### src/rtl/uart_packet_link_pkg.sv
// Shared types for the UART packet link: the UART_PACKET beat, framing constants
// and the FSM state encodings used by the framer, deframer and bit engine.
package uart_packet_link_pkg;

    localparam logic [7:0] UART_SYNC      = 8'h55;
    localparam logic [7:0] UART_BROADCAST = 8'hFF;

    typedef struct packed {
        logic [7:0] Source;
        logic [7:0] Destination;
        logic [7:0] Length;
        logic [7:0] Data;
        logic       SoP;
        logic       EoP;
        logic       Valid;
    } UART_PACKET;

    typedef enum logic [2:0] {
        TX_IDLE, TX_SYNC, TX_DEST, TX_SRC, TX_LEN, TX_PAYLOAD
    } tx_state_t;

    typedef enum logic [2:0] {
        RX_HUNT, RX_DEST, RX_SRC, RX_LEN, RX_PAYLOAD
    } rx_state_t;

    typedef enum logic [1:0] {
        BIT_IDLE, BIT_START, BIT_DATA, BIT_STOP
    } bit_state_t;

    // Rounded clock-to-baud divisor.
    function automatic int calc_bit_div(input int clk_freq, input int baud);
        return (clk_freq + baud / 2) / baud;
    endfunction

endpackage

### src/rtl/uart_packet_link_bit.sv
// Byte-level UART engine: TX shifter with back-to-back start capability and an
// RX sampler with start-bit validation and stop-bit framing check.
module uart_bit_engine
    import uart_packet_link_pkg::*;
#(
    parameter int BIT_DIV   = 10,
    parameter int STOP_BITS = 1
) (
    input  logic       ipClk,
    input  logic       ipReset,
    input  logic       tx_start_i,
    input  logic [7:0] tx_data_i,
    output logic       tx_ready_o,
    output logic       tx_o,
    input  logic       rx_i,
    output logic       rx_byte_stb_o,
    output logic       rx_frame_err_stb_o,
    output logic [7:0] rx_data_o
);

    localparam int               TX_BITS     = 9 + STOP_BITS;
    localparam int               DIV_W       = $clog2(BIT_DIV);
    localparam logic [DIV_W-1:0] DIV_LAST    = DIV_W'(BIT_DIV - 1);
    localparam logic [DIV_W-1:0] DIV_HALF    = DIV_W'(BIT_DIV / 2 - 1);
    localparam logic [3:0]       TX_LAST_BIT = 4'(TX_BITS - 1);

    logic [TX_BITS-1:0] tx_shift_q;
    logic [DIV_W-1:0]   tx_div_q;
    logic [3:0]         tx_bit_q;
    logic               tx_active_q;
    logic               tx_q;
    logic               tx_last;

    // Ready during the final stop-bit cycle so the next start bit follows with no gap.
    assign tx_last    = tx_active_q && (tx_div_q == DIV_LAST) && (tx_bit_q == TX_LAST_BIT);
    assign tx_ready_o = !tx_active_q || tx_last;
    assign tx_o       = tx_q;

    always_ff @(posedge ipClk) begin
        if (ipReset) begin
            tx_active_q <= 1'b0;
            tx_shift_q  <= '1;
            tx_div_q    <= '0;
            tx_bit_q    <= '0;
            tx_q        <= 1'b1;
        end else if (tx_start_i && tx_ready_o) begin
            tx_shift_q  <= {{STOP_BITS{1'b1}}, tx_data_i, 1'b0};
            tx_q        <= 1'b0;
            tx_active_q <= 1'b1;
            tx_div_q    <= '0;
            tx_bit_q    <= '0;
        end else if (tx_active_q) begin
            if (tx_div_q == DIV_LAST) begin
                tx_div_q <= '0;
                if (tx_bit_q == TX_LAST_BIT) begin
                    tx_active_q <= 1'b0;
                    tx_q        <= 1'b1;
                end else begin
                    tx_bit_q   <= tx_bit_q + 4'd1;
                    tx_shift_q <= tx_shift_q >> 1;
                    tx_q       <= tx_shift_q[1];
                end
            end else begin
                tx_div_q <= tx_div_q + 1'b1;
            end
        end
    end

    logic             rx_meta_q, rx_sync_q, rx_prev_q;
    bit_state_t       rx_state_q;
    logic [DIV_W-1:0] rx_div_q;
    logic [2:0]       rx_bit_q;
    logic [7:0]       rx_shift_q;
    logic             rx_stop_sample;

    assign rx_stop_sample     = (rx_state_q == BIT_STOP) && (rx_div_q == DIV_LAST);
    assign rx_byte_stb_o      = rx_stop_sample && rx_sync_q;
    assign rx_frame_err_stb_o = rx_stop_sample && !rx_sync_q;
    assign rx_data_o          = rx_shift_q;

    always_ff @(posedge ipClk) begin
        if (ipReset) begin
            rx_meta_q  <= 1'b1;
            rx_sync_q  <= 1'b1;
            rx_prev_q  <= 1'b1;
            rx_state_q <= BIT_IDLE;
            rx_div_q   <= '0;
            rx_bit_q   <= '0;
            rx_shift_q <= '0;
        end else begin
            rx_meta_q <= rx_i;
            rx_sync_q <= rx_meta_q;
            rx_prev_q <= rx_sync_q;
            case (rx_state_q)
                BIT_IDLE: begin
                    rx_div_q <= '0;
                    rx_bit_q <= '0;
                    if (rx_prev_q && !rx_sync_q) rx_state_q <= BIT_START;
                end
                BIT_START: begin
                    if (rx_div_q == DIV_HALF) begin
                        rx_div_q   <= '0;
                        rx_state_q <= rx_sync_q ? BIT_IDLE : BIT_DATA;
                    end else begin
                        rx_div_q <= rx_div_q + 1'b1;
                    end
                end
                BIT_DATA: begin
                    if (rx_div_q == DIV_LAST) begin
                        rx_div_q   <= '0;
                        rx_shift_q <= {rx_sync_q, rx_shift_q[7:1]};
                        if (rx_bit_q == 3'd7) rx_state_q <= BIT_STOP;
                        else                  rx_bit_q   <= rx_bit_q + 3'd1;
                    end else begin
                        rx_div_q <= rx_div_q + 1'b1;
                    end
                end
                BIT_STOP: begin
                    if (rx_div_q == DIV_LAST) begin
                        rx_div_q   <= '0;
                        rx_state_q <= BIT_IDLE;
                    end else begin
                        rx_div_q <= rx_div_q + 1'b1;
                    end
                end
                default: rx_state_q <= BIT_IDLE;
            endcase
        end
    end

endmodule

### src/rtl/uart_packet_link.sv
// UART packet transceiver: TX framer (SYNC/Dest/Src/Len/payload) and RX deframer.
// Define UART_PACKET_ADDR_FILTER_EN to emit only packets for LOCAL_ADDR or broadcast.
module uart_packet_link
    import uart_packet_link_pkg::*;
#(
    parameter int         CLK_FREQ   = 50_000_000,
    parameter int         BAUD       = 115_200,
    parameter logic [7:0] SYNC_BYTE  = UART_SYNC,
    parameter int         STOP_BITS  = 1,
    parameter logic [7:0] LOCAL_ADDR = 8'h01
) (
    input  logic       ipClk,
    input  logic       ipReset,
    input  UART_PACKET ipTxStream,
    output logic       opTxReady,
    output logic       opTx,
    input  logic       ipRx,
    output UART_PACKET opRxStream,
    output logic       opRxFrameErr
);

    localparam int BIT_DIV = calc_bit_div(CLK_FREQ, BAUD);
`ifdef UART_PACKET_ADDR_FILTER_EN
    localparam bit FILTER_EN = 1'b1;
`else
    localparam bit FILTER_EN = 1'b0;
`endif

    logic       eng_tx_start, eng_tx_ready;
    logic [7:0] eng_tx_data;
    logic       eng_rx_byte, eng_rx_ferr;
    logic [7:0] eng_rx_data;

    uart_bit_engine #(
        .BIT_DIV  (BIT_DIV),
        .STOP_BITS(STOP_BITS)
    ) u_bit_engine (
        .ipClk             (ipClk),
        .ipReset           (ipReset),
        .tx_start_i        (eng_tx_start),
        .tx_data_i         (eng_tx_data),
        .tx_ready_o        (eng_tx_ready),
        .tx_o              (opTx),
        .rx_i              (ipRx),
        .rx_byte_stb_o     (eng_rx_byte),
        .rx_frame_err_stb_o(eng_rx_ferr),
        .rx_data_o         (eng_rx_data)
    );

    tx_state_t  tx_state_q;
    logic [7:0] tx_dest_q, tx_src_q, tx_len_q, tx_hold_q, tx_acc_q;
    logic       tx_hold_full_q, tx_ready_en_q;
    logic       tx_fire, tx_accept;
    logic       unused_tx_eop;

    // EoP on TX is advisory only; Length alone decides where the packet ends.
    assign unused_tx_eop = ipTxStream.EoP;

    always_comb begin
        eng_tx_start = 1'b0;
        eng_tx_data  = tx_hold_q;
        case (tx_state_q)
            TX_SYNC:    begin eng_tx_start = 1'b1; eng_tx_data = SYNC_BYTE; end
            TX_DEST:    begin eng_tx_start = 1'b1; eng_tx_data = tx_dest_q; end
            TX_SRC:     begin eng_tx_start = 1'b1; eng_tx_data = tx_src_q;  end
            TX_LEN:     begin eng_tx_start = 1'b1; eng_tx_data = tx_len_q;  end
            TX_PAYLOAD: eng_tx_start = tx_hold_full_q;
            default:    eng_tx_start = 1'b0;
        endcase
    end

    assign tx_fire   = eng_tx_start && eng_tx_ready;
    assign opTxReady = tx_ready_en_q &&
                       ((tx_state_q == TX_IDLE) ||
                        ((tx_state_q == TX_PAYLOAD) && !tx_hold_full_q && (tx_acc_q < tx_len_q)));
    assign tx_accept = ipTxStream.Valid && opTxReady;

    always_ff @(posedge ipClk) begin
        if (ipReset) begin
            tx_state_q     <= TX_IDLE;
            tx_dest_q      <= '0;
            tx_src_q       <= '0;
            tx_len_q       <= '0;
            tx_hold_q      <= '0;
            tx_acc_q       <= '0;
            tx_hold_full_q <= 1'b0;
            tx_ready_en_q  <= 1'b0;
        end else begin
            tx_ready_en_q <= 1'b1;
            case (tx_state_q)
                TX_IDLE: begin
                    if (tx_accept && ipTxStream.SoP) begin
                        tx_dest_q      <= ipTxStream.Destination;
                        tx_src_q       <= ipTxStream.Source;
                        tx_len_q       <= ipTxStream.Length;
                        tx_hold_q      <= ipTxStream.Data;
                        tx_hold_full_q <= 1'b1;
                        tx_acc_q       <= 8'd1;
                        tx_state_q     <= TX_SYNC;
                    end
                end
                TX_SYNC: if (tx_fire) tx_state_q <= TX_DEST;
                TX_DEST: if (tx_fire) tx_state_q <= TX_SRC;
                TX_SRC:  if (tx_fire) tx_state_q <= TX_LEN;
                TX_LEN: begin
                    if (tx_fire) begin
                        if (tx_len_q == 8'd0) begin
                            tx_hold_full_q <= 1'b0;
                            tx_acc_q       <= '0;
                            tx_state_q     <= TX_IDLE;
                        end else begin
                            tx_state_q <= TX_PAYLOAD;
                        end
                    end
                end
                TX_PAYLOAD: begin
                    if (tx_accept) begin
                        tx_hold_q      <= ipTxStream.Data;
                        tx_hold_full_q <= 1'b1;
                        tx_acc_q       <= tx_acc_q + 8'd1;
                    end else if (tx_fire) begin
                        tx_hold_full_q <= 1'b0;
                        if (tx_acc_q == tx_len_q) begin
                            tx_acc_q   <= '0;
                            tx_state_q <= TX_IDLE;
                        end
                    end
                end
                default: tx_state_q <= TX_IDLE;
            endcase
        end
    end

    rx_state_t  rx_state_q;
    logic [7:0] rx_dest_q, rx_src_q, rx_len_q, rx_cnt_q;
    UART_PACKET rx_out_q;
    logic       rx_ferr_q;
    logic       rx_emit, rx_last;

    assign rx_emit      = !FILTER_EN || (rx_dest_q == LOCAL_ADDR) || (rx_dest_q == UART_BROADCAST);
    assign rx_last      = (rx_cnt_q + 8'd1) == rx_len_q;
    assign opRxStream   = rx_out_q;
    assign opRxFrameErr = rx_ferr_q;

    always_ff @(posedge ipClk) begin
        if (ipReset) begin
            rx_state_q <= RX_HUNT;
            rx_dest_q  <= '0;
            rx_src_q   <= '0;
            rx_len_q   <= '0;
            rx_cnt_q   <= '0;
            rx_out_q   <= '0;
            rx_ferr_q  <= 1'b0;
        end else begin
            rx_out_q.Valid <= 1'b0;
            rx_out_q.SoP   <= 1'b0;
            rx_out_q.EoP   <= 1'b0;
            rx_ferr_q      <= eng_rx_ferr;
            if (eng_rx_ferr) begin
                rx_cnt_q   <= '0;
                rx_state_q <= RX_HUNT;
            end else if (eng_rx_byte) begin
                case (rx_state_q)
                    RX_HUNT: if (eng_rx_data == SYNC_BYTE) rx_state_q <= RX_DEST;
                    RX_DEST: begin rx_dest_q <= eng_rx_data; rx_state_q <= RX_SRC; end
                    RX_SRC:  begin rx_src_q  <= eng_rx_data; rx_state_q <= RX_LEN; end
                    RX_LEN: begin
                        rx_len_q   <= eng_rx_data;
                        rx_cnt_q   <= '0;
                        rx_state_q <= (eng_rx_data == 8'd0) ? RX_HUNT : RX_PAYLOAD;
                    end
                    RX_PAYLOAD: begin
                        if (rx_emit) begin
                            rx_out_q <= '{Source: rx_src_q, Destination: rx_dest_q,
                                          Length: rx_len_q, Data: eng_rx_data,
                                          SoP: (rx_cnt_q == 8'd0), EoP: rx_last, Valid: 1'b1};
                        end
                        if (rx_last) begin
                            rx_cnt_q   <= '0;
                            rx_state_q <= RX_HUNT;
                        end else begin
                            rx_cnt_q <= rx_cnt_q + 8'd1;
                        end
                    end
                    default: rx_state_q <= RX_HUNT;
                endcase
            end
        end
    end

endmodule
### config.mk
export PLATFORM = asap7
export DESIGN_NAME = uart_packet_link
export DESIGN_NICKNAME = d
export VERILOG_FILES = /design/src/rtl/uart_packet_link_pkg.sv /design/src/rtl/uart_packet_link_bit.sv /design/src/rtl/uart_packet_link.sv
export SDC_FILE = /design/constraint.sdc
export NUM_CORES = 1
export LEC_CHECK = 0
export ABC_CLOCK_PERIOD_IN_PS = 520
export BUFFER_PORTS_ARGS = -buffer_cell BUFx2_ASAP7_75t_R
export CAP_MARGIN = 20
export CORE_MARGIN = 1
export CORE_UTILIZATION = 55
export CORNER = TC
export CTS_CLUSTER_DIAMETER = 10
export CTS_CLUSTER_SIZE = 10
export DETAILED_ROUTE_END_ITERATION = 12
export GPL_TIMING_DRIVEN = 0
export PLACE_DENSITY_LB_ADDON = 0.08
export SYNTH_ARGS = -nofsm -noshare
export SYNTH_HDL_FRONTEND = slang
export SYNTH_HIERARCHICAL = 1
export SYNTH_MINIMUM_KEEP_SIZE = 0
export SYNTH_SLANG_ARGS = --single-unit
### constraint.sdc
# times in ps, capacitances in fF
create_clock -name ipClk -period 520 [get_ports ipClk]
set_input_delay 52 -clock ipClk [delete_from_list [all_inputs] [get_ports ipClk]]
set_output_delay 52 -clock ipClk [all_outputs]
set_load 1 [all_outputs]
* Word-level counts from Yosys, hierarchy flattened
Index checks and enable logic that the tools add are counted.
** Storage, ports and cells
- Register bits :: 166
- Output and inout bits :: 38
** Cells by class
- $lt $le $gt $ge :: 1
- Add/subtract/negate cells :: 6
- Multiplexer cells :: 61
- Reductions and logical operators :: 51
- Equality and inequality tests :: 41
- Bitwise logic cells :: 4
** Operators with widths (count)
- 8-bit two-way mux :: 9
- 9-bit two-way mux :: 7
- 3-bit two-way mux :: 14
- 8-bit one-hot mux with 2 select lines :: 2
- 8-bit one-hot mux with 4 select lines :: 1
- 9-bit one-hot mux with 3 select lines :: 1
- 3-bit AND reduction :: 9
- 2-bit != test, second input constant :: 13
- 8-bit logical NOT :: 3
- 8-bit one-hot mux with 3 select lines :: 1
- 9-bit by 1-bit adder with 9-bit output, second input constant :: 2
- 9-bit == test, second input constant :: 2
- 3-bit one-hot mux with 6 select lines :: 1
- 8-bit by 1-bit adder with 8-bit output, second input constant :: 2
- 8-bit == test :: 2
- 3-bit one-hot mux with 5 select lines :: 1
- 1-bit two-way mux :: 14
- 3-bit by 2-bit == test with 1-bit output, second input constant :: 4
- 3-bit == test, second input constant :: 4
- 1-bit logical AND :: 12
- 2-bit two-way mux :: 6
- 2-bit by 1-bit != test with 1-bit output, second input constant :: 6
- 5-bit AND reduction :: 2
- 2-bit nonzero test :: 5
- 26 further kinds :: 41

* Longest topological paths before layout
Gate-level depths: netlist of the first run.
- Depth after elaboration :: 9
- Mapped depth :: 12
- Depth with buffers taken out :: 10

* Hierarchy
Netlist of the first run, hierarchy kept.
** Modules (own cells, without submodules)
- uart_packet_link :: seq. area each 33.826 sq um, times used 1, cells an instance 663, area each 83.893 sq um
- uart_bit_engine :: seq. area each 14.288 sq um, times used 1, cells an instance 254, area each 33.957 sq um

* Least setup slack after synthesis of the first run
Ideal clock, no wire load.
- Path kind :: register -> register
- Start :: register u_bit_engine.rx_div_q[0]
- End :: register rx_dest_q[6]
- Library setup time :: 20.2 ps
- Slack :: 121.4 ps
- Cell stages (with the launch flop) :: 13
- Data required time :: 499.8 ps
- Clock period less this slack :: 398.6 ps
- Data arrival time :: 378.4 ps
- Buffers on the path :: 4
- Path through :: DFFHQNx1 -> BUFx6f -> NOR2x1 -> AND5x2 -> AND2x2 -> AND3x1 -> BUFx2 -> INVx1 -> OR5x1 -> BUFx2 -> BUFx2 -> NAND2x1 -> OA211x2
** RTL lines
- start, declared :: line uart_packet_link_bit.sv:71 : logic [DIV_W-1:0] rx_div_q;
- start signal, assigned :: line uart_packet_link_bit.sv:105 : rx_div_q <= rx_div_q + 1'b1;
- start signal, assigned :: line uart_packet_link_bit.sv:115 : rx_div_q <= rx_div_q + 1'b1;
- start signal, assigned :: line uart_packet_link_bit.sv:123 : rx_div_q <= rx_div_q + 1'b1;
- 9-bit == test :: line uart_packet_link_bit.sv:76 : assign rx_stop_sample = (rx_state_q == BIT_STOP) && (rx_div_q == DIV_LAST);
- 1-bit logical AND :: line uart_packet_link_bit.sv:76
- 1-bit logical AND :: line uart_packet_link_bit.sv:77 : assign rx_byte_stb_o = rx_stop_sample && rx_sync_q;
- via eng_rx_byte :: line uart_packet_link.sv:31 : logic eng_rx_byte, eng_rx_ferr;
- 3-bit AND reduction (no line)
- end signal, assigned :: line uart_packet_link.sv:148 : rx_dest_q <= '0;
- end signal, assigned :: line uart_packet_link.sv:165 : RX_DEST: begin rx_dest_q <= eng_rx_data; rx_state_q <= RX_SRC; end
- end, declared :: line uart_packet_link.sv:135 : logic [7:0] rx_dest_q, rx_src_q, rx_len_q, rx_cnt_q;
The timed path passes the listed nets, and every way through them passes these cells.
A chain may end at the register's enable or synchronous reset.

* Worst setup path in the final report of the first run
- Start :: register u_bit_engine.rx_div_q[0]
- End :: register rx_dest_q[7]
Same word-level chain as after synthesis.

==> results of run 1 <==
cell usage after synthesis (5+ instances only):
master    instances
DFFHQNx1        165
INVx1           131
OA211x2         110
NAND2x1          87
AO21x1           57
BUFx2            53
OA21x2           35
AND3x1           33
AND2x2           26
AOI21x1          25
OR3x1            24
OR4x1            22
NOR2x1           18
OAI21x1          17
AND4x1           16
XNOR2x2          14
AO32x1           11
OR2x2             9
XOR2x2            8
AO221x1           7
OR5x1             6
AND3x2            5
BUFx6f            5
through the flow:
step	util [%]	hold WS, ps	total power, uW	setup slack, ps	cells
detailed placement	60.6	46.9	792	93.6	1097
global route	65.3	1.89	1210	78.2	1163
CTS	65.2	0.0967	1180	93.9	1160
finish	65.3	5.83	1180	92.8	1163
floorplan	-	45.7	748	121	917
global placement	60.6	46.9	792	94.4	1097
registers in the layout, indices dropped and copies added, names as in the netlist, 9 cells and up:
signal / count
opRxStream: 35
u_bit_engine/rx_div_q: 9
u_bit_engine/tx_div_q: 9
u_bit_engine/tx_shift_q: 9
cell families after synthesis:
logic type | synth area share (%)
flops | 40.8
fa+ha+maj | 0.445
compound gates | 25.6
buf+inv | 8.98
simple gates | 20.9
xor+xnor | 3.29
worst max-delay path by stage:
stage / start / endpoint / slack, ps / cells past startpoint
3_5_place_dp: u_bit_engine/rx_div_q[0] / rx_dest_q[7] / 94 / 12
6_report: u_bit_engine/rx_div_q[0] / rx_dest_q[7] / 93 / 12
4_1_cts: u_bit_engine/rx_div_q[0] / rx_dest_q[7] / 94 / 12
3_3_place_gp: u_bit_engine/rx_div_q[0] / rx_dest_q[6] / 94 / 12
5_1_grt: u_bit_engine/rx_div_q[0] / rx_dest_q[6] / 78 / 12
2_1_floorplan: u_bit_engine/rx_div_q[0] / rx_dest_q[6] / 121 / 12
final cells by class:
class | instances | area share (%)
Inverter | 131 | 4.21
Buffer | 61 | 3.56
Timing Repair Buffer | 108 | 5.78
Sequential cell | 165 | 35.3
Clock buffer | 23 | 3.90
Tap cell | 106 | 2.27
Multi-Input combinational cell | 560 | 43.4
Clock inverter | 9 | 1.52
worst register-to-register path: stages (launching register included):
cell	delay, ps
DFFHQNx1	53
BUFx6f	24
NOR2x1	14
AND5x2	46
AND2x2	25
AND3x1	24
BUFx2	30
INVx1	27
OR5x1	55
BUFx2	35
BUFx2	38
NAND2x1	15
OA211x2	28
per-layer routing:
metal	GRT usage [%]	wire length (um)	vias to the layer above
M1	-	-	3431
M2	23.6	913	4529
M3	20.5	1160	435
M4	2.40	177	52
M5	2.09	38	0
M6	0	0	0
M7	0	0	-
power breakdown:
group	total [uW]	internal, uW	switching, uW	leakage (uW)
Combinational	339	159	179	0.0894
Sequential	447	425	22.1	0.0362
Clock	390	228	162	0.00941
Total	1180	813	363	0.135
placed cells by master (no fill, tap or decap), types with 2 or more instances in the layout:
| cell type | synthesis | final |
|---|---|---|
| OR5x1 | 6 | 6 |
| NAND2x1 | 87 | 87 |
| OA211x2 | 110 | 110 |
| OAI21x1 | 17 | 17 |
| CKINVDCx5p33 | 0 | 4 |
| NOR2x1 | 18 | 18 |
| OR2x2 | 9 | 9 |
| AO21x1 | 57 | 57 |
| OA21x2 | 35 | 35 |
| AND5x1 | 4 | 4 |
| XOR2x2 | 8 | 8 |
| XNOR2x1 | 2 | 2 |
| OR3x1 | 24 | 24 |
| AO221x1 | 7 | 7 |
| OR4x1 | 22 | 22 |
| BUFx3 | 3 | 3 |
| AO22x1 | 3 | 3 |
| BUFx24 | 0 | 4 |
| AOI21x1 | 25 | 25 |
| BUFx10 | 0 | 16 |
| BUFx2 | 53 | 162 |
| AND3x1 | 33 | 33 |
| BUFx6f | 5 | 5 |
| AND3x2 | 5 | 5 |
| AND4x1 | 16 | 16 |
| DFFHQNx1 | 165 | 165 |
| XNOR2x2 | 14 | 14 |
| AND2x4 | 2 | 2 |
| AND2x2 | 26 | 26 |
| AO32x1 | 11 | 11 |
| INVx1 | 131 | 131 |
| MAJx2 | 4 | 4 |
==> summary.md, run 1 <==
| Metric | Value |
|---|---|
| Fill cell instance count of the final layout | `1111` |
| Layout overhead on the synthesized area | `15.6%` |
| Per-cell via count in the routed design | `7.26` |
| Worst reg2reg setup slack | `93 ps` |
| Maximum operating frequency | `2340 MHz` |
| R2R cell count | `12` |
| Final HPWL from detailed placement | `1660 um` |
| Largest cells by area after synthesis | `DFFHQNx1, OA211x2, NAND2x1` |
| Post-Synthesis Cell Area | `118 sq um` |
| Hold path startpoint | `ipRx` |
| FP Rows | `53` |
| PwrDens | `8630 mW/mm^2` |
| Global-route wire length before repair | `3680 um` |
| Die span in y | `16.6 um` |
| Area enclosed by the die boundary | `277 sq um` |
| Number of buffers inserted by post-CTS setup repair | `0` |
| Unrepaired setup endpoints after global routing | `no` |
| Die width | `16.6 um` |
| Count of distinct cell types in the synthesized netlist | `44` |
| Number of buffers inserted during clock tree synthesis | `17` |
| Final count of pins violating max slew | `0` |
| I/O pins | `76` |
| TritonCTS clock tree | `done` |
| Storage element area | `48.1 sq um` |
| Core Box Area | `209 sq um` |
| Max incr delay on CP | `55 ps` |
| Top cell type's share of synthesized area | `40.8%` |
| Total Routing Usage GR | `10.0%` |
| Transition time at the pin with the least slew margin | `74.0 ps` |
| Syn Area/Cell | `0.129 sq um` |
| Sequential share of the synthesized area | `40.8%` |
| Maximum vdd ir drop | `2.85 mV` |
| Clk Tree Root Cell | `BUFx4` |
| CP max stage cell | `OR5x1` |
| Via count of the first global-routing pass | `7606` |
| Layout cell share with drive strength beyond 1 | `40.1%` |
| Gr ovfl total | `0` |
| Nets | `1082` |
| Design Area, Final | `136 sq um` |
| HP Class | `in2reg` |
| Most used flip-flop cell after synthesis | `DFFHQNx1` |
| Setup-failing EPs final | `0` |
| Critical path buffers and inverters | `5` |
| Worst hold path stage count | `3` |
| Largest fanout on the critical path | `10` |
| Routed wirelength normalized by instance count | `1.96 um` |
| Fin. Hold Viols | `0` |
| Maximum number of pins on one net before global-route repair | `17` |
| Pleak | `0.135 uW` |
| Delay-heaviest family, CP | `simple AND/OR/NAND/NOR gates` |
| Number of DRC markers in iteration 0 | `193` |
| Status | `completed` |
| Drt total wl | `2280 um` |
| Post_cts resized | `0` |
| Crit share post-route | `82.1%` |
| Weighted congestion at the end of routability-driven global placement | `0.577` |
| Area of the multi-input gates | `59.2 sq um` |
| Data arrival time of the worst path | `498 ps` |
| Clock sinks | `165` |
| Number of DRC violations after detailed routing | `0` |
| Post-synthesis cell type with the largest combined area | `DFFHQNx1` |
| Final critical delay including setup and external delays | `427 ps` |
| Element type at the critical path start | `register` |
| Cell count after synthesis | `917` |
| H-tree levels | `4` |
| Crit path cell chain | `BUFx6f, NOR2x1, AND5x2, AND2x2, AND3x1, BUFx2, INVx1, OR5x1, BUFx2, BUFx2, NAND2x1, OA211x2` |
| CTS hold repair buffers | `31` |
| Count of antenna diodes in the layout | `0` |
| Type of the worst setup path | `reg2reg` |
| Port Buf Inserts | `74` |
| Antenna-violating nets left | `0` |
| Critical path capture point type | `register` |
| Synthesized netlist net count | `955` |
| Via count of the routed design | `8447` |
| Accumulated negative setup slack | `0 ps` |
| Synth warnings | `33` |
| Initial standard-cell utilization of the core | `56.5%` |
| Worst Skew | `7.02 ps` |
| WHS Endpoint | `u_bit_engine/rx_meta_q` |
| Cell repeated most along the worst path | `BUFx2` |
| Number of flip-flops and latches in the synthesized netlist | `165` |
| Dpl cell area | `126 sq um` |
| Share of synthesized registers carrying an async set or reset | `0%` |
| Relative slew margins | `76.9%` |
| Longest Clk Path Bufs | `2` |
| Endpoint of the worst register-to-register path | `rx_dest_q[7]` |
| Pre-Repair DR Iteration Count | `6` |
| Launch point of the worst reg-to-reg path | `u_bit_engine/rx_div_q[0]` |
| Data required time of the critical path | `590 ps` |
| Clock-pin transition on the worst setup and hold timing paths | `19 ps` |
| Skew-Pair Late Insertion Delay | `87 ps` |
| MaxCap Viol Count | `0` |
(Power assumes the default switching activity.)
==> inputs of run 2 (changes only) <==
--- a/config.mk
+++ b/config.mk
@@ -5,7 +5,8 @@
 export SDC_FILE = /design/constraint.sdc
 export NUM_CORES = 1
 export LEC_CHECK = 0
-export ABC_CLOCK_PERIOD_IN_PS = 520
+export ABC_AREA = 1
+export ABC_CLOCK_PERIOD_IN_PS = 399
 export BUFFER_PORTS_ARGS = -buffer_cell BUFx2_ASAP7_75t_R
 export CAP_MARGIN = 20
 export CORE_MARGIN = 1
==> constraint.sdc (replaced) <==
# times in ps, capacitances in fF
create_clock -name ipClk -period 399 [get_ports ipClk]
set_input_delay 39.9 -clock ipClk [delete_from_list [all_inputs] [get_ports ipClk]]
set_output_delay 39.9 -clock ipClk [all_outputs]
set_load 1 [all_outputs]
==> run 2 against run 1 <==
Against the previous run: sequential share of layout area shrank 3.3 points; fmax grew 12%; clock power grew 22%; total power grew 20%.
==> summary.md, run 2 <==
| Metric | Value |
|---|---|
| Weighted congestion at the end of routability-driven global placement | `0.578 (+0.10%)` |
| Maximum number of pins on one net before global-route repair | `20 (+3)` |
| Longest Clk Path Bufs | `2 (unchanged)` |
| I/O pins | `76 (unchanged)` |
| PwrDens | `9380 mW/mm^2 (+8.7%)` |
| Data required time of the critical path | `479 ps (-112 ps)` |
| Number of DRC violations after detailed routing | `0 (unchanged)` |
| Clk Tree Root Cell | `BUFx4` |
| Type of the worst setup path | `reg2reg` |
| Drt total wl | `2400 um (+4.9%)` |
| Total routed wire length on the M2 layer | `975 um (+6.8%)` |
| Unrepaired setup endpoints after global routing | `no` |
| Smallest setup slack after layout | `18.4 ps (-74.4 ps)` |
| Critical path capture point type | `register` |
| Initial standard-cell utilization of the core | `55.9% (-0.61 points)` |
| DR WL M3 | `1230 um (+6.5%)` |
| Dpl cells | `1230 (+12%)` |
| Cell repeated most along the worst path | `NAND2x2` |
| Count of antenna diodes in the layout | `0 (unchanged)` |
| Top cell type's share of synthesized area | `37.4% (-3.4 points)` |
| Area enclosed by the die boundary | `299 sq um (+8.0%)` |
| Data arrival time of the worst path | `461 ps (-37 ps)` |
| Count of distinct cell types in the synthesized netlist | `39 (-11%)` |
| Cell count after synthesis | `1045 (+14%)` |
| Via count of the routed design | `8968 (+6.2%)` |
| Net Sw Power | `486 uW (+34%)` |
| Launch point of the worst reg-to-reg path | `tx_state_q[1]` |
| Switching Share | `34.5% (+3.6 points)` |
| Worst setup path startpoint | `tx_state_q[1]` |
| Clock-pin transition on the worst setup and hold timing paths | `21 ps (+3 ps)` |
| Element type at the critical path start | `register` |
| Flop pwr share | `39.9% (+1.9 points)` |
| Post-synthesis cell type with the largest combined area | `DFFHQNx1` |
| Crit share post-route | `95.4% (+13 points)` |
| H-tree levels | `4 (unchanged)` |
| Status | `completed` |
| Core Box Area | `230 sq um (+10%)` |
| Per-cell via count in the routed design | `6.71 (-7.6%)` |
| Port Buf Inserts | `73 (-1.4%)` |
| Clock network fraction of design power | `33.7% (+0.5 points)` |
| Largest cells by area after synthesis | `DFFHQNx1, OA21x2, INVx1` |
| Final HPWL from detailed placement | `1790 um (+7.7%)` |
| Total power | `1410 uW (+20%)` |
| Most numerous cell types in the synthesized netlist | `INVx1, DFFHQNx1, OA21x2` |
| Delay-heaviest family, CP | `simple AND/OR/NAND/NOR gates` |
| Maximum vdd ir drop | `3.24 mV (+14%)` |
| Maximum operating frequency | `2630 MHz (+12%)` |
| Flip-flop count of the largest register, all copies and words added | `35 (unchanged)` |
| Pleak | `0.146 uW (+8.1%)` |
| HP Class | `in2reg` |
| Total Routing Usage GR | `10.0% (+0.014 points)` |
| Power share of the combinational group | `26.4% (-2.4 points)` |
| Share of synthesized registers carrying an async set or reset | `0% (unchanged)` |
| Max incr delay on CP | `72 ps (+17 ps)` |
| Number of flip-flops and latches in the synthesized netlist | `165 (unchanged)` |
| Number of DRC markers in iteration 0 | `160 (-17%)` |
| Accumulated negative setup slack | `0 ps (unchanged)` |
| Skew-Pair Late Insertion Delay | `88 ps (about the same)` |
| Worst Skew | `7.41 ps (+0.397 ps)` |
| Crit path cell chain | `INVx3, NOR2x2, NAND2x2, NOR2x1, NAND2x1, NOR2x1, AOI21x1, NOR3x2, NAND2x2, NAND2x2, BUFx6f, OAI21x1, AOI21x1` |
| Layout cell share with drive strength beyond 1 | `37.1% (-3.0 points)` |
| Final critical delay including setup and external delays | `381 ps (-46.6 ps)` |
| Routed wirelength normalized by instance count | `1.79 um (-8.7%)` |
| CP max stage cell | `DFFHQNx2` |
| Transition time at the pin with the least slew margin | `115 ps (+41.1 ps)` |
| Most frequent standard cell in the layout excluding fill and tap cells | `INVx1` |
| Gr ovfl total | `0 (unchanged)` |
| Syn Area/Cell | `0.123 sq um (-4.2%)` |
| Global-route wire length before repair | `3970 um (+7.9%)` |
| Hold path startpoint | `ipTxStream[3]` |
| Commonest non-fill, non-tap cells in the layout | `INVx1, BUFx2, DFFHQNx1, OA21x2, NAND2x1` |
| Synth warnings | `33 (unchanged)` |
| Clock sinks | `165 (unchanged)` |
| Die width | `17.3 um (+3.9%)` |
| Routed wl M4 | `142 um (-20%)` |
| Critical path buffers and inverters | `2 (-3)` |
| Layout overhead on the synthesized area | `16.9%` |
| Nets | `1249 (+15%)` |
| Antenna-violating nets left | `0 (unchanged)` |
| Non-Filler Instances | `1336 (+15%)` |
| Synthesized netlist net count | `1083 (+13%)` |
| Fill cell instance count of the final layout | `1288 (+16%)` |
| Fin. Hold Viols | `0 (unchanged)` |
| Storage element area | `48.1 sq um (about the same)` |
| Post-Synthesis Cell Area | `129 sq um (+9.2%)` |
| FP Rows | `56 (+5.7%)` |
| Die span in y | `17.3 um (+3.9%)` |
| Relative slew margins | `64.0% (-13 points)` |
| MaxCap Viol Count | `0 (unchanged)` |
| Most used flip-flop cell after synthesis | `DFFHQNx1` |
| P_int | `924 uW (+14%)` |
| Largest fanout on the critical path | `10 (unchanged)` |
| Via count of the first global-routing pass | `8407 (+11%)` |
| Pre-Repair DR Iteration Count | `4 (-2)` |
| Most frequent cell after synthesis | `INVx1` |
| Final count of pins violating max slew | `0 (unchanged)` |
| Area of the multi-input gates | `67.8 sq um (+15%)` |
| Place WS | `19.2 ps (-74.4 ps)` |
| Number of buffers inserted during clock tree synthesis | `17 (unchanged)` |
| TritonCTS clock tree | `done` |
| Setup-failing EPs final | `0 (unchanged)` |
| Sequential share of the synthesized area | `37.4% (-3.4 points)` |
[run 2: cell count changes in the layout (fill, tap and decap cells not counted), sizes merged, moves of 36 or more]
cell,change
AO21,-40
OA21,+97
NOR2,+44
AOI21,+36
OA211,-86
OAI21,+36
INV,+75
[run 2: worst paths after layout]
check | cells past startpoint | slack, ps | endpoint
worst max-delay path | 13 | 18 | tx_hold_q[6]
worst min-delay path | 5 | 5 | tx_hold_q[0]
worst max register to register | 13 | 18 | tx_hold_q[6]
worst min register to register | 1 | 41 | u_bit_engine/rx_sync_q
[run 2: final cells by class]
class	count	share of cell area (%)
Buffer	45	2.41
Clock buffer	18	2.53
Clock inverter	14	2.52
Inverter	205	6.04
Multi-Input combinational cell	630	45.1
Sequential cell	165	32.0
Tap cell	112	2.17
Timing Repair Buffer	147	7.20
[run 2: power groups by stage]
stage | combinational [uW] | sequential, uW | clock, uW
floorplan | 304 | 581 | 0
global placement | 344 | 583 | 0
detailed placement | 346 | 583 | 0
CTS | 358 | 564 | 479
global route | 391 | 564 | 493
finish | 372 | 563 | 475
[run 2: worst register-to-register path: cells and delay by family, from the launching register on]
kind                   cells  stage delay (ps)
AOI/OAI and AO/OA          3               58
DFF                        1               72
and+or+nand+nor            8              188
buffers and inverters      2               55
[run 2: kinds of logic after synthesis]
logic type               count (synthesis)  share of synthesized area [%]
AO/OA/AOI/OAI                          304                           26.1
XOR/XNOR                                21                           2.63
adder cells (fa/ha/maj)                  3                          0.306
buffers and inverters                  250                           9.88
flip-flops                             165                           37.4
AND/OR/NAND/NOR                        302                           23.7
[run 2: per-stage QoR]
stage | hold slack (ps) | util (%) | area [sq um]
after floorplan | 44.5 | - | 129
after global placement | 46.0 | 59.6 | 137
after detailed placement | 47.1 | 59.6 | 137
after CTS | 1.23 | 65.0 | 150
after global routing | 1.07 | 65.3 | 150
final | 4.57 | 65.3 | 150
[run 2: metal layers]
layer / GRT usage [%] / vias up / share of wire [%]
M4: 2.41 / 55 / 5.9
M6: 0 / 0 / 0
M7: 0 / - / 0
M2: 22.8 / 4891 / 41
M1: - / 3712 / -
M5: 2.26 / 0 / 2.0
M3: 21.2 / 310 / 51
[run 2: what timing repair did]
item | CTS | global route
endpoints found under the hold margin | 44 | 0
setup buffers | 0 | 7
gates resized for setup | 0 | 1
hold buffers | 67 | 0
setup endpoints to repair | 0 | 4
==> inputs of run 3 (changes only) <==
--- a/config.mk
+++ b/config.mk
@@ -17,8 +17,7 @@
 export DETAILED_ROUTE_END_ITERATION = 12
 export GPL_TIMING_DRIVEN = 0
 export PLACE_DENSITY_LB_ADDON = 0.08
+export REMOVE_ABC_BUFFERS = 1
 export SYNTH_ARGS = -nofsm -noshare
 export SYNTH_HDL_FRONTEND = slang
-export SYNTH_HIERARCHICAL = 1
-export SYNTH_MINIMUM_KEEP_SIZE = 0
 export SYNTH_SLANG_ARGS = --single-unit
==> run 3 against run 2 <==
Against the previous run: clock power up 2%; cell count down 12%; synthesized cell count fell by 11%; total power rose by 11%; sequential power up 9.9%; global-route usage decreased by 0.84 points; critical path type unchanged; critical endpoint is now tx_hold_q[4]; highest routed layer unchanged.
==> summary.md, run 3 <==
| Metric | Value |
|---|---|
| Via count of the routed design | `7856 (-12%)` |
| Number of buffers inserted during clock tree synthesis | `17 (unchanged)` |
| Maximum vdd ir drop | `4.68 mV (+44%)` |
| Nets | `1097 (-12%)` |
| Pleak | `0.129 uW (-11%)` |
| Transition time at the pin with the least slew margin | `259 ps (+144 ps)` |
| Data required time of the critical path | `468 ps (-11 ps)` |
| Clk Tree Root Cell | `BUFx4` |
| Post-synthesis cell type with the largest combined area | `DFFHQNx1` |
| Most numerous cell types in the synthesized netlist | `DFFHQNx1, INVx1, AOI21x1` |
| FP Rows | `54 (-3.6%)` |
| Sequential share of the synthesized area | `40.0% (+2.7 points)` |
| Area enclosed by the die boundary | `282 sq um (-5.9%)` |
| Gr ovfl total | `0 (unchanged)` |
| Die span in y | `16.8 um (-3.0%)` |
| WHS Endpoint | `tx_hold_q[7]` |
| Layout overhead on the synthesized area | `14.6%` |
| Via count of the first global-routing pass | `7469 (-11%)` |
| Cell count after synthesis | `928 (-11%)` |
| Global-route wire length before repair | `3430 um (-14%)` |
| Number of flip-flops and latches in the synthesized netlist | `165 (unchanged)` |
| Total Routing Usage GR | `9.19% (-0.84 points)` |
| Commonest non-fill, non-tap cells in the layout | `DFFHQNx1, BUFx2, INVx1, AOI21x1, AO21x1` |
| Top cell type's share of synthesized area | `40.0% (+2.7 points)` |
| Status | `completed` |
| PwrDens | `11400 mW/mm^2 (+22%)` |
| Element type at the critical path start | `register` |
| Die width | `16.8 um (-3.0%)` |
| Unrepaired setup endpoints after global routing | `no` |
| Pre-Repair DR Iteration Count | `4 (unchanged)` |
| Per-cell via count in the routed design | `6.66 (-0.82%)` |
| Drt total wl | `2100 um (-12%)` |
| Routed wirelength normalized by instance count | `1.78 um (-0.58%)` |
| Count of antenna diodes in the layout | `0 (unchanged)` |
| Port Buf Inserts | `74 (+1.4%)` |
| Layout cell share with drive strength beyond 1 | `31.7% (-5.4 points)` |
| Clock-pin transition on the worst setup and hold timing paths | `18 ps (-3 ps)` |
| Launch point of the worst reg-to-reg path | `tx_len_q[7]` |
| Initial standard-cell utilization of the core | `55.9% (about the same)` |
| Non-Filler Instances | `1180 (-12%)` |
| Synth warnings | `1 (-97%)` |
| Number of DRC markers in iteration 0 | `149 (-6.9%)` |
| Relative slew margins | `19.0% (-45 points)` |
| Most used flip-flop cell after synthesis | `DFFHQNx1` |
| Most frequent standard cell in the layout excluding fill and tap cells | `DFFHQNx1` |
| HP Class | `in2reg` |
| Final critical delay including setup and external delays | `387 ps (+6.19 ps)` |
| Dpl cells | `1077 (-12%)` |
| Dpl cell area | `126 sq um (-8.1%)` |
| Weighted congestion at the end of routability-driven global placement | `0.568 (-1.7%)` |
| I/O pins | `76 (unchanged)` |
| Flip-flop count of the largest register, all copies and words added | `35 (unchanged)` |
| Fin. Hold Viols | `0 (unchanged)` |
| Worst hold path stage count | `5 (unchanged)` |
| Type of the worst setup path | `reg2reg` |
| Final count of pins violating max slew | `0 (unchanged)` |
| Number of DRC violations after detailed routing | `0 (unchanged)` |
| Maximum number of pins on one net before global-route repair | `45 (+130%)` |
| Setup-failing EPs final | `0 (unchanged)` |
| Worst reg2reg setup slack | `12 ps (-6 ps)` |
| Core Box Area | `215 sq um (-6.6%)` |
| Skew-Pair Late Insertion Delay | `87 ps (about the same)` |
| Data arrival time of the worst path | `456 ps (-5 ps)` |
| R2R cell count | `11 (-2)` |
| H-tree levels | `4 (unchanged)` |
| Maximum operating frequency | `2590 MHz (-1.6%)` |
| Worst Skew | `7.27 ps (-0.146 ps)` |
| Largest fanout on the critical path | `17 (+7)` |
| Longest Clk Path Bufs | `2 (unchanged)` |
| Final HPWL from detailed placement | `1500 um (-16%)` |
| Critical path capture point type | `register` |
| Most frequent cell after synthesis | `DFFHQNx1` |
| TritonCTS clock tree | `done` |
| Clock sinks | `165 (unchanged)` |
| MaxCap Viol Count | `0 (unchanged)` |
| Design Area, Final | `138 sq um (-8.4%)` |
| Count of distinct cell types in the synthesized netlist | `40 (+2.6%)` |
| Endpoint of the worst register-to-register path | `tx_hold_q[4]` |
| Hold path startpoint | `ipTxStream[10]` |
| Syn Area/Cell | `0.129 sq um (+5.2%)` |
| Crit share post-route | `96.9% (+1.6 points)` |
| Share of synthesized registers carrying an async set or reset | `0% (unchanged)` |
| Largest cells by area after synthesis | `DFFHQNx1, AOI21x1, OA21x2` |
| Post-Synthesis Cell Area | `120 sq um (-6.6%)` |
| Antenna-violating nets left | `0 (unchanged)` |
-- run 3: cell types whose count changed after synthesis, sizes merged, moves of 18 or more --
cell | before | now
AO21 | 17 | 71
AOI21 | 61 | 107
INV | 205 | 151
NAND2 | 104 | 55
OA21 | 132 | 63
OA211 | 24 | 6
-- run 3: worst max-delay path, cell delays in order, from the launching register on --
cell,delay (ps)
DFFHQNx1,81
XOR2x1,41
NOR2x2,18
NAND3x1,15
NOR2x1,15
OAI21x1,19
NAND3x2,31
INVx5,14
NAND2x2,22
OA21x2,63
OAI21x1,24
AOI21x1,16
-- run 3: routing by layer --
layer / vias up / share of wire (%) / wire length [um] / track usage [%]
M4: 50 / 6.0 / 127 / 2.71
M2: 4205 / 42 / 894 / 21.5
M6: 0 / 0 / 0 / 0
M7: - / 0 / 0 / 0
M1: 3325 / - / - / -
M3: 276 / 49 / 1040 / 18.6
M5: 0 / 2.0 / 42 / 1.94
-- run 3: timing repair --
item                                    in CTS  in global routing
hold buffers                                66                  1
cloned                                       0                  1
gates resized for setup                      5                  7
endpoints found under the hold margin       33                  2
endpoints found under the setup margin      45                 34
pin swaps                                    0                  1
setup buffers                                0                  3
-- run 3: cell type report --
type | count | area, sq um
timing repair buffer | 147 | 11.5
clock buffer | 26 | 5.42
sequential | 165 | 48.1
fill | 1163 | 77.3
clock inverter | 6 | 0.569
multi-input combinational | 576 | 61.6
inverter | 151 | 7.19
timing repair inverter | 1 | 0.0875
tap | 108 | 3.15
-- run 3: cell families (layout without fill, tap and decap cells) --
logic type	Yosys count	count (layout)	share of synthesized area (%)
buffers and inverters	187	331	8.88
flip-flops	165	165	40.0
AO/OA/AOI/OAI	317	317	28.8
AND/OR/NAND/NOR	237	237	19.3
XOR/XNOR	22	22	2.97
-- run 3: worst max path at each step --
| stage | from | endpoint | slack, ps | depth (start not counted) |
|---|---|---|---|---|
| after detailed placement | u_bit_engine.rx_div_q[1] | opRxStream[2] | -38 | 11 |
| after CTS | u_bit_engine.rx_div_q[1] | rx_cnt_q[7] | 3 | 10 |
| after floorplan | u_bit_engine.rx_div_q[1] | opRxStream[1] | 7 | 11 |
| after global routing | tx_len_q[7] | tx_hold_q[4] | 3 | 11 |
| after global placement | ipReset | u_bit_engine.rx_state_q[1] | -247 | 3 |
| final | tx_len_q[7] | tx_hold_q[4] | 12 | 11 |
-- run 3: where the power goes --
part	leakage, uW	internal (uW)	switching (uW)
registers	0.0363	573	46.3
logic	0.0841	187	279
clock network	0.00882	291	193
total	0.129	1050	519
-- run 3: through the flow --
stage / util, % / hold WS [ps] / TNS, ps / setup slack, ps / power, uW
finish: 64.0 / 7.03 / 0 / 12.2 / 1570
global route: 64.0 / 4.09 / 0 / 3.41 / 1610
CTS: 63.7 / 0.272 / 0 / 2.70 / 1570
detailed placement: 58.7 / 46.4 / -561 / -37.8 / 1080
global placement: 58.2 / 46.0 / -11342 / -247 / 1090
floorplan: - / 34.6 / 0 / 6.89 / 1020
